### config.mk
export PLATFORM = ihp-sg13g2
export DESIGN_NAME = shift_reg_iter
export DESIGN_NICKNAME = d
export VERILOG_FILES = /design/src/rtl/shift_reg_iter.sv
export SDC_FILE = /design/constraint.sdc
export NUM_CORES = 1
export LEC_CHECK = 0
export ABC_CLOCK_PERIOD_IN_PS = 1220
export BUFFER_PORTS_ARGS = -buffer_cell sg13g2_buf_4
export CORE_AREA = 20 20 83 86
export CTS_BUF_LIST = sg13g2_buf_8
export DETAILED_ROUTE_END_ITERATION = 8
export DIE_AREA = 0 0 103 106
export SYNTH_ARGS = -nofsm -noshare
export SYNTH_HDL_FRONTEND = slang
export SYNTH_SLANG_ARGS = --single-unit
### constraint.sdc
create_clock -name clk -period 1.22 [get_ports clk]
set_input_delay 0.183 -clock clk [delete_from_list [all_inputs] [get_ports clk]]
set_output_delay 0.183 -clock clk [all_outputs]
set_load 0.02 [all_outputs]
### src/rtl/shift_reg_iter.sv
// shift_reg_iter: loadable bidirectional shift register with a built-in
// iteration counter for the iterative divider datapath.
//
// Ports:
//   clk      rising-edge clock
//   reset_n  synchronous reset, active-low
//   D        parallel load data
//   s_L      1 = load D, 0 = shift (both qualified by E)
//   E        enable; nothing changes while low
//   dir      0 = shift toward MSB, 1 = shift toward LSB
//   mode     00 logical, 01 rotate, 10 arithmetic, 11 logical
//   w        serial-in bit for logical shifts
//   Q        register contents
//   so       bit shifted out by the last accepted shift
//   count    accepted shifts since the last load
//   busy     loaded with shifts remaining
//   done     level, set after ITER shifts; cleared by load or reset
module shift_reg_iter #(
  parameter int unsigned  WIDTH = 6,
  parameter int unsigned  ITER  = 6,
  localparam int unsigned CNT_W = $clog2(ITER + 1)
) (
  input  logic             clk,
  input  logic             reset_n,
  input  logic [WIDTH-1:0] D,
  input  logic             s_L,
  input  logic             E,
  input  logic             dir,
  input  logic [1:0]       mode,
  input  logic             w,
  output logic [WIDTH-1:0] Q,
  output logic             so,
  output logic [CNT_W-1:0] count,
  output logic             busy,
  output logic             done
);

  localparam logic [1:0] MODE_ROT   = 2'b01;
  localparam logic [1:0] MODE_ARITH = 2'b10;

  logic [WIDTH-1:0] q_q, q_d;
  logic             so_q, so_d;
  logic [CNT_W-1:0] count_q, count_d;
  logic             busy_q, busy_d;
  logic             done_q, done_d;
  logic             fill_bit;

  // Next-state: load beats shift; shifts only count while busy.
  always_comb begin
    q_d      = q_q;
    so_d     = so_q;
    count_d  = count_q;
    busy_d   = busy_q;
    done_d   = done_q;
    fill_bit = w;

    if (E) begin
      if (s_L) begin
        q_d     = D;
        count_d = '0;
        busy_d  = 1'b1;
        done_d  = 1'b0;
      end else if (busy_q) begin
        if (!dir) begin
          // Arithmetic left is identical to logical left.
          fill_bit = (mode == MODE_ROT) ? q_q[WIDTH-1] : w;
          so_d     = q_q[WIDTH-1];
          q_d      = {q_q[WIDTH-2:0], fill_bit};
        end else begin
          case (mode)
            MODE_ROT:   fill_bit = q_q[0];
            MODE_ARITH: fill_bit = q_q[WIDTH-1];
            default:    fill_bit = w;
          endcase
          so_d = q_q[0];
          q_d  = {fill_bit, q_q[WIDTH-1:1]};
        end
        count_d = count_q + CNT_W'(1);
        // Last shift of the operation retires busy and raises done together.
        if (count_q == CNT_W'(ITER - 1)) begin
          busy_d = 1'b0;
          done_d = 1'b1;
        end
      end
    end
  end

  // State register with synchronous active-low reset.
  always_ff @(posedge clk) begin
    if (!reset_n) begin
      q_q     <= '0;
      so_q    <= 1'b0;
      count_q <= '0;
      busy_q  <= 1'b0;
      done_q  <= 1'b0;
    end else begin
      q_q     <= q_d;
      so_q    <= so_d;
      count_q <= count_d;
      busy_q  <= busy_d;
      done_q  <= done_d;
    end
  end

  assign Q     = q_q;
  assign so    = so_q;
  assign count = count_q;
  assign busy  = busy_q;
  assign done  = done_q;

endmodule

* Word-level counts from Yosys, hierarchy flattened
Index checks and enable logic that the tools add are counted.
** Storage, ports and cells
- Bits in registers :: 12
- Word-level logic and storage cells :: 32
** Cells by class
- Add/subtract/negate cells :: 1
- Equality and inequality tests :: 4
- Muxes and demuxes :: 14
- Bitwise operators :: 1
- Reduce and logical (&&, ||, !) cells :: 6
** Operator list (number)
- $mux W6 :: 3
- $reduce_and A3 Y1 :: 3
- $mux W1 :: 8
- $mux W3 :: 2
- $reduce_bool A2 Y1 :: 2
- $add A3 B1 Y3 const B :: 1
- $eq A3 B3 Y1 const B :: 1
- $ne A3 B3 Y1 const B :: 1
- $eq A2 B1 Y1 const B :: 1
- $eq A2 B2 Y1 const B :: 1
- $pmux W1 S2 :: 1
- $reduce_and A2 Y1 :: 1
- $not A1 Y1 :: 1

* Logic depth before layout (Yosys ltp)
Gate-level depths: netlist of run 1.
- Depth in word-level cells :: 5
- Gate-level depth with buffers :: 5

* Least setup slack after synthesis of run 1
OpenSTA, ideal clock, no wires.
- Path type :: register to register
- Start :: register busy_q, in the netlist busy
- End :: register q_q[5], in the netlist Q[5]
- Library setup time :: 0.128 ns
- Arrival time :: 0.726 ns
- Data required time :: 1.092 ns
- Path slack :: 0.366 ns
- Stages on the path, launching flop included :: 6
- Buffers on the path :: 1
- Clock period less this slack :: 0.854 ns
- Cells stage by stage :: dfrbpq_1 > o21ai_1 > buf_4 > a21o_1 > or2_1 > o21ai_1
** On the way
- Longest elaborated chain between the ends :: 2
** Ends and longest elaborated chain
- start, declared :: line 44 : logic busy_q, busy_d;
- start signal, assigned :: line 100 : busy_q <= busy_d;
- $reduce_bool A2 Y1 (no source line)
- $reduce_and A3 Y1 (no source line)
- end signal, assigned :: line 97 : q_q <= q_d;
- end, declared :: line 41 : logic [WIDTH-1:0] q_q, q_d;
Every way passes these cells.
A chain may end at the register's enable or synchronous reset.

* Final worst setup path of run 1
Ends and elaborated chain as after synthesis.

==> results of run 1 <==
-- synth_stat cells, drive strengths merged --
master  count
inv         7
a21o        2
nand3       4
a221oi      3
a21oi      10
nor2        8
and2        3
nor3        1
a22oi       2
nor2b       5
and3        1
tiehi       1
nand2       6
buf         3
nand2b      3
o21ai       9
nand4       3
or2         2
dfrbpq     12
mux2        3
nand3b      1
-- metrics by stage --
| step | worst slack (ns) | util, % | area (sq um) | std cells | hold WS, ns |
|---|---|---|---|---|---|
| 2_1_floorplan | 0.366 | - | 1390 | 100 | 0.286 |
| 3_3_place_gp | 0.278 | 45.9 | 1730 | 124 | 0.294 |
| 3_5_place_dp | 0.234 | 45.9 | 1730 | 124 | 0.302 |
| 4_1_cts | 0.240 | 47.8 | 1800 | 127 | 0.248 |
| 5_1_grt | 0.171 | 47.8 | 1800 | 127 | 0.250 |
| 6_report | 0.246 | 47.8 | 1800 | 127 | 0.252 |
-- registers in the layout (all words and copies together), names as in the netlist --
name and cells:
done 1, count 3, so 1, Q 6, busy 1
-- worst paths after layout --
kind	startpoint	to	slack [ns]	cells past startpoint
max	busy$_SDFFE_PN0P_	Q[5]$_SDFFE_PN0P_	0.25	4
min	reset_n	Q[5]$_SDFFE_PN0P_	0.25	3
max reg2reg	busy$_SDFFE_PN0P_	Q[5]$_SDFFE_PN0P_	0.25	4
min reg2reg	done$_SDFFE_PN0P_	done$_SDFFE_PN0P_	0.31	2
-- layer usage --
metal / vias up / part of all wire [%] / GRT usage, %
Metal1: 386 / - / -
Metal2: 312 / 61 / 11.6
Metal3: 12 / 37 / 5.07
Metal4: 0 / 1.6 / 0
Metal5: - / 0 / 0
-- cells by family (layout without fill, tap and decap cells) --
family	after synthesis	in the layout	synth area share, %
mux	3	3	4.17
compound gates	26	26	20.1
flops	12	12	45.0
other cells	1	12	0.556
simple gates	37	37	24.9
buf+inv	10	37	5.28
-- worst reg2reg max path: cells and delay by family (launching register included) --
| kind | cells | stage delay, ns |
|---|---|---|
| and+or+nand+nor | 1 | 0.09 |
| DFF | 1 | 0.22 |
| AOI/OAI and AO/OA | 3 | 0.54 |
-- where the power goes --
group | internal, W | switching, W
Clock | 0.000181 | 0.0000931
Sequential | 0.000549 | 0.0000101
Combinational | 0.0000531 | 0.0000495
-- cell type report --
class	instances	area [sq um]
Clock buffer	3	70.8
Fill cell	246	1970
Inverter	7	38.1
Multi-Input combinational cell	66	642
Sequential cell	12	588
Tie cell	12	87.1
Timing Repair Buffer	27	377
==> results.sh, run 1 <==
export IMPL_htreeDepth=1
export IMPL_cellLeakagePower_nw=130
export IMPL_power_density_nw_per_um2=519
export IMPL_post_route_min_period_ns=0.974
export IMPL_dr_wl_metal3_microns=1050
export IMPL_area_growth_pct=38.1
export IMPL_synthCells=89
export IMPL_setup_viol=0
export IMPL_pin_count=26
export IMPL_antenna_found_initial=0
export IMPL_end_kind="flip-flop"
export IMPL_finalPower_w=0.000936
export IMPL_synth_top_area_share_pct=45.0
export IMPL_critPathRequiredTime_ns=1.22
export IMPL_clock_sinks=12
export IMPL_clkLatencyLatePin_ns=0.12
export IMPL_ant_nets=0
export IMPL_final_common_cell="buf_4"
export IMPL_synth_distinct_cells=24
export IMPL_rsz0062_at_grt="no"
export IMPL_drc_errors=0
export IMPL_final_nets=143
export IMPL_crit_chain="o21ai_1 -> a21o_1 -> nand3_1 -> o21ai_1"
export IMPL_crit_family="compound AO/OA/AOI/OAI gates"
export IMPL_cts_resized=0
export IMPL_wl_metal2_microns=1720
export IMPL_ir_drop_uv=2130
export IMPL_numPortBuffers=25
export IMPL_synth_seq_area_share_pct=45.0
export IMPL_grt_usage_pct=3.92
export IMPL_path_max_fanout=8
export IMPL_cts_root_buf="buf_8"
export IMPL_final_max_slew_viol_count=0
export IMPL_arrival_ns=0.97
export IMPL_dp_hpwl_microns=2410
export IMPL_finalSetupTns_ns=0
export IMPL_drive_gt1_share_pct=22.8
export IMPL_synthTopCellsByArea="dfrbpq_1 45%, a21oi_1 6.9%, o21ai_1 6.3%"
export IMPL_fanout_violations=0
export IMPL_die_width_microns=103
export IMPL_overflow=0
export IMPL_cts_hold_buf=0
export IMPL_grt_pass1_vias=743
export IMPL_worst_pin_slew_ns=0.344
export IMPL_wl_microns=2810
export IMPL_path_buf_inv=0
export IMPL_setup_worst_path_start_class="flip-flop"
export IMPL_final_cell_mix="25 x buf_4, 12 x dfrbpq_1, 12 x tiehi"
export IMPL_coreArea_sq_um=3770
export IMPL_grt_pass1_wl_microns=4680
export IMPL_yosys_area_top_type="dfrbpq_1"
export IMPL_routedWlPerCell_microns=22.1
export IMPL_cts_inserted_buffers=3
export IMPL_clkSlewWorstSetupHoldPaths_ns=0.03
export IMPL_status="complete, no violations"
export IMPL_grt_max_degree=9
export IMPL_rows=16
export IMPL_initial_core_util_pct=34.6
export IMPL_drv_cap=0
export IMPL_dieHeight_microns=106
export IMPL_critPathKind="reg -> reg"
export IMPL_syn_area_sq_um=1310
export IMPL_avgViaCountPerCell=5.59
export IMPL_cts_path_max_buffers=2
export IMPL_post_cts_setup_buffers=0
export IMPL_relSlewSlack_pct=86.3
export IMPL_critPathMaxStageDelay_ns=0.32
export IMPL_vias=710
export IMPL_yosys_warnings=1
export IMPL_wl_metal4_microns=44
export IMPL_cts_tree="done"
export IMPL_ys_ff_latch=12
export IMPL_hold_class="in -> reg"
export IMPL_dieArea_sq_um=10900
export IMPL_taps=0
export IMPL_post_route_period_util_pct=79.8
export IMPL_gp_congestion=0.478
export IMPL_slowest_stage="o21ai_1"
export IMPL_skew_ns=0.00128
export IMPL_diodes=0
export IMPL_drtIter0Drc=53
export IMPL_drtPass1Iterations=4
export IMPL_max_freq_mhz=1030
export IMPL_postSynthAreaPerCell_sq_um=14.7
export IMPL_hold_violations=0
export IMPL_cpMostUsedCell="o21ai_1"
Power figures use the tool's default switching activity.
==> inputs of run 2 (changes only) <==
--- a/config.mk
+++ b/config.mk
@@ -5,7 +5,7 @@
 export SDC_FILE = /design/constraint.sdc
 export NUM_CORES = 1
 export LEC_CHECK = 0
-export ABC_CLOCK_PERIOD_IN_PS = 1220
+export ABC_CLOCK_PERIOD_IN_PS = 900
 export BUFFER_PORTS_ARGS = -buffer_cell sg13g2_buf_4
 export CORE_AREA = 20 20 83 86
 export CTS_BUF_LIST = sg13g2_buf_8
==> constraint.sdc (replaced) <==
create_clock -name clk -period 0.9 [get_ports clk]
set_input_delay 0.135 -clock clk [delete_from_list [all_inputs] [get_ports clk]]
set_output_delay 0.135 -clock clk [all_outputs]
set_load 0.02 [all_outputs]
==> run 2 against run 1 <==
Against the previous run:
- core utilization increased by 1.4 points
- clock-buffer cell count unchanged
- routed wire length increased by 1.1%
- worst hold slack got worse by 0.057 ns
- setup slack got worse by 0.17 ns
- sequential cell count unchanged
- clock power increased by 37%
==> results.sh, run 2 (synthesized netlist as in run 1, its figures left out) <==
export IMPL_drtIter0Drc=50
export IMPL_skew_ns=0.00134
export IMPL_cts_root_buf="buf_8"
export IMPL_wl_metal2_microns=1800
export IMPL_largest_reg_flops=6
export IMPL_setup_worst_path_start_class="flip-flop"
export IMPL_final_seq_area_sq_um=588
export IMPL_post_route_period_util_pct=91.5
export IMPL_clkLatencyLatePin_ns=0.13
export IMPL_final_common_cell="buf_4"
export IMPL_hold_class="in -> reg"
export IMPL_cts_tree="done"
export IMPL_fanout_violations=0
export IMPL_power_density_nw_per_um2=689
export IMPL_dp_hpwl_microns=2380
export IMPL_taps=0
export IMPL_worst_pin_slew_ns=0.231
export IMPL_wl_microns=2840
export IMPL_relSlewSlack_pct=90.8
export IMPL_arrival_ns=0.83
export IMPL_diodes=0
export IMPL_final_nets=150
export IMPL_path_max_fanout=4
export IMPL_pin_count=26
export IMPL_max_freq_mhz=1210
export IMPL_routedWlPerCell_microns=21.2
export IMPL_rows=16
export IMPL_overflow=0
export IMPL_status="complete, no violations"
export IMPL_grt_pass1_wl_microns=4540
export IMPL_ant_nets=0
export IMPL_critPathRequiredTime_ns=0.90
export IMPL_dieHeight_microns=106
export IMPL_grt_max_degree=9
export IMPL_vias=687
export IMPL_dieArea_sq_um=10900
export IMPL_clock_sinks=12
export IMPL_cellLeakagePower_nw=131
export IMPL_htreeDepth=1
export IMPL_drc_errors=0
export IMPL_final_max_slew_viol_count=0
export IMPL_drtPass1Iterations=4
export IMPL_hold_violations=0
export IMPL_grt_pass1_vias=708
export IMPL_wl_metal4_microns=23
export IMPL_cts_resized=0
export IMPL_post_cts_setup_buffers=0
export IMPL_initial_core_util_pct=34.6
export IMPL_dr_wl_metal3_microns=1010
export IMPL_critPathKind="reg -> reg"
export IMPL_post_route_min_period_ns=0.824
export IMPL_drive_gt1_share_pct=23.1
export IMPL_avgViaCountPerCell=5.13
export IMPL_setup_viol=0
export IMPL_numPortBuffers=25
export IMPL_die_width_microns=103
export IMPL_n_fill_cell=230
export IMPL_clkSlewWorstSetupHoldPaths_ns=0.03
export IMPL_rsz0062_at_grt="no"
export IMPL_multi_input_area_sq_um=642
export IMPL_end_kind="flip-flop"
export IMPL_area_growth_pct=42.2
export IMPL_finalPower_w=0.00128
export IMPL_final_cell_mix="25 x buf_4, 12 x dfrbpq_1, 12 x tiehi"
export IMPL_finalSetupTns_ns=0
export IMPL_drv_cap=0
export IMPL_antenna_found_initial=0
export IMPL_coreArea_sq_um=3770
export IMPL_cts_inserted_buffers=3
export IMPL_gp_congestion=0.479
export IMPL_ir_drop_uv=6880
export IMPL_grt_usage_pct=3.91
export IMPL_cts_hold_buf=0
export IMPL_cts_path_max_buffers=2
[run 2: changes by cell type in the layout (fill, tap and decap cells not counted)]
cell | previous run | this run
buf_1 | 2 | 7
buf_2 | 0 | 2
[run 2: final cells by class]
cell class                 count  area share [%]
tie                           12            4.69
timing repair buffer          34            23.2
sequential                    12            31.6
inverter                       7            2.05
clock buffer                   3            3.81
multi-input combinational     66            34.6
[run 2: worst paths after layout]
kind,endpoint,slack (ns),startpoint,depth (start not counted)
setup / recovery,Q[0]$_SDFFE_PN0P_,0.08,busy$_SDFFE_PN0P_,4
setup reg to reg,Q[0]$_SDFFE_PN0P_,0.08,busy$_SDFFE_PN0P_,4
hold / removal,Q[4]$_SDFFE_PN0P_,0.20,reset_n,3
hold reg to reg,done$_SDFFE_PN0P_,0.31,done$_SDFFE_PN0P_,2
[run 2: metrics by stage]
| stage | instances | cell area (sq um) | utilization [%] | hold WS [ns] | setup WS [ns] |
|---|---|---|---|---|---|
| floorplan | 100 | 1390 | - | 0.238 | 0.0463 |
| global placement | 131 | 1790 | 47.4 | 0.302 | 0.0597 |
| detailed placement | 131 | 1790 | 47.4 | 0.313 | 0.0574 |
| CTS | 134 | 1860 | 49.2 | 0.192 | 0.0810 |
| global route | 134 | 1860 | 49.2 | 0.197 | 0.0218 |
| finish | 134 | 1860 | 49.2 | 0.195 | 0.0763 |
[run 2: layer usage]
metal | global-route usage [%] | part of all wire (%) | up-vias
Metal1 | - | - | 398
Metal5 | 0 | 0 | -
Metal4 | 0 | 0.81 | 0
Metal2 | 11.7 | 63 | 283
Metal3 | 4.97 | 36 | 6
[run 2: critical path: stages (launching register included)]
cell and delay [ns]:
dfrbpq_1 0.18, o21ai_1 0.17, buf_1 0.16, a22oi_1 0.10
a21oi_1 0.09
[run 2: power by group]
group	internal, W	total, W	switching [W]
sequential	0.000744	0.000756	0.0000117
clock	0.000246	0.000376	0.000131
combinational	0.0000774	0.000148	0.0000711
total	0.00107	0.00128	0.000214
==> inputs of run 3 (changes only) <==
--- a/config.mk
+++ b/config.mk
@@ -11,6 +11,8 @@
 export CTS_BUF_LIST = sg13g2_buf_8
 export DETAILED_ROUTE_END_ITERATION = 8
 export DIE_AREA = 0 0 103 106
+export RECOVER_POWER = 50
+export SKIP_CTS_REPAIR_TIMING = 1
 export SYNTH_ARGS = -nofsm -noshare
 export SYNTH_HDL_FRONTEND = slang
 export SYNTH_SLANG_ARGS = --single-unit
==> run 3 against run 2 <==
Against the previous run:
- critical path depth unchanged
- core utilization down 2.1 points
- setup slack hardly changed
- combinational power shrank 5%
- non-clock buffer count unchanged
- global-route usage did not move
- clock power is essentially flat
- clock skew barely moved
- cell area decreased by 4.3%
- routed wire length is 0.46% higher
- final cell count unchanged
- worst hold slack about the same
- highest routed layer unchanged
==> results.sh, run 3 (synthesized netlist as in run 1, its figures left out) <==
export IMPL_overflow=0
export IMPL_setup_ws_ns=0.0760
export IMPL_taps=0
export IMPL_hold_violations=0
export IMPL_skew_ns=0.00111
export IMPL_hold_start="reset_n"
export IMPL_grt_pass1_vias=708
export IMPL_antenna_found_initial=0
export IMPL_drv_cap=0
export IMPL_die_width_microns=103
export IMPL_diodes=0
export IMPL_avgViaCountPerCell=5.25
export IMPL_worst_r2r_cell_count=4
export IMPL_post_route_min_period_ns=0.824
export IMPL_post_route_period_util_pct=91.6
export IMPL_drtPass1Iterations=4
export IMPL_final_nets=150
export IMPL_status="complete, no violations"
export IMPL_ant_nets=0
export IMPL_final_cell_mix="18 x buf_1, 14 x buf_4, 12 x dfrbpq_1, 12 x tiehi, 10 x a21oi_1"
export IMPL_drc_errors=0
export IMPL_numPortBuffers=25
export IMPL_relSlewSlack_pct=91.0
export IMPL_final_max_slew_viol_count=0
export IMPL_ir_drop_uv=6870
export IMPL_cts_inserted_buffers=3
export IMPL_drtIter0Drc=74
export IMPL_setup_viol=0
export IMPL_vias=704
export IMPL_hold_class="in -> reg"
export IMPL_cts_root_buf="buf_8"
export IMPL_clkLatencyLatePin_ns=0.13
export IMPL_pre_cts_ws_ns=0.0574
export IMPL_clkSlewWorstSetupHoldPaths_ns=0.03
export IMPL_r2r_end="Q[0]$_SDFFE_PN0P_"
export IMPL_drive_gt1_share_pct=14.9
export IMPL_cellLeakagePower_nw=132
export IMPL_largest_reg_flops=6
export IMPL_clock_sinks=12
export IMPL_finalSetupTns_ns=0
export IMPL_path_max_fanout=4
export IMPL_coreArea_sq_um=3770
export IMPL_wl_microns=2850
export IMPL_rsz0062_at_grt="no"
export IMPL_power_density_nw_per_um2=714
export IMPL_setup_worst_path_start_class="flip-flop"
export IMPL_grt_pass1_wl_microns=4540
export IMPL_arrival_ns=0.83
export IMPL_grt_usage_pct=3.91
export IMPL_dp_hpwl_microns=2380
export IMPL_worst_pin_slew_ns=0.227
export IMPL_cts_tree="done"
export IMPL_max_freq_mhz=1210
export IMPL_final_common_cell="buf_1"
export IMPL_rows=16
export IMPL_critPathRequiredTime_ns=0.90
export IMPL_initial_core_util_pct=34.6
export IMPL_dieHeight_microns=106
export IMPL_min_path_cells=3
export IMPL_end_kind="flip-flop"
export IMPL_dieArea_sq_um=10900
export IMPL_fanout_violations=0
export IMPL_grt_max_degree=9
export IMPL_r2r_start="busy$_SDFFE_PN0P_"
export IMPL_routedWlPerCell_microns=21.3
export IMPL_area_growth_pct=36.1
export IMPL_pin_count=26
export IMPL_critPathKind="reg -> reg"
export IMPL_gp_congestion=0.479
export IMPL_htreeDepth=1
export IMPL_reg2reg_slack_ns=0.08
export IMPL_min_to="Q[4]$_SDFFE_PN0P_"
export IMPL_cts_path_max_buffers=2
run 3: layout make-up:
cell class                      instances  area (sq um)
Fill cell                             241          2000
Multi-Input combinational cell         66           642
Sequential cell                        12           588
Timing Repair Buffer                   34           352
Tie cell                               12          87.1
Clock buffer                            3          70.8
Inverter                                7          38.1
run 3: power breakdown:
group | internal, W | switching, W
registers | 0.000744 | 0.0000112
clock network | 0.000246 | 0.000129
logic | 0.0000686 | 0.0000711
total | 0.00106 | 0.000211
run 3: worst max-delay path: stages, from the launching register on:
cell	delay, ns
dfrbpq_1	0.19
o21ai_1	0.17
buf_1	0.16
a22oi_1	0.10
a21oi_1	0.09
run 3: worst max-delay path by stage:
| stage | start | to | slack, ns | cells past startpoint |
|---|---|---|---|---|
| 2_1_floorplan | busy$_SDFFE_PN0P_ | Q[5]$_SDFFE_PN0P_ | 0.05 | 5 |
| 3_3_place_gp | mode[0] | Q[0]$_SDFFE_PN0P_ | 0.06 | 5 |
| 3_5_place_dp | mode[0] | Q[0]$_SDFFE_PN0P_ | 0.06 | 5 |
| 4_1_cts | busy$_SDFFE_PN0P_ | done$_SDFFE_PN0P_ | 0.08 | 5 |
| 5_1_grt | busy$_SDFFE_PN0P_ | done$_SDFFE_PN0P_ | 0.02 | 5 |
| 6_report | busy$_SDFFE_PN0P_ | Q[0]$_SDFFE_PN0P_ | 0.08 | 4 |
run 3: stage by stage:
step	power, W	instances	instance area, sq um	hold slack [ns]	util, %
global placement	0.000908	131	1790	0.302	47.4
finish	0.00127	134	1780	0.196	47.1
detailed placement	0.000910	131	1790	0.313	47.4
CTS	0.00129	134	1860	0.192	49.2
global route	0.00132	134	1780	0.197	47.1
floorplan	0.000831	100	1390	0.238	-
run 3: layer usage:
metal   wire length [microns]  global-route usage [%]  vias to the layer above
Metal5                      0                       0                        -
Metal4                     16                       0                        0
Metal3                   1050                    4.97                        9
Metal2                   1780                    11.7                      296
Metal1                      -                       -                      399
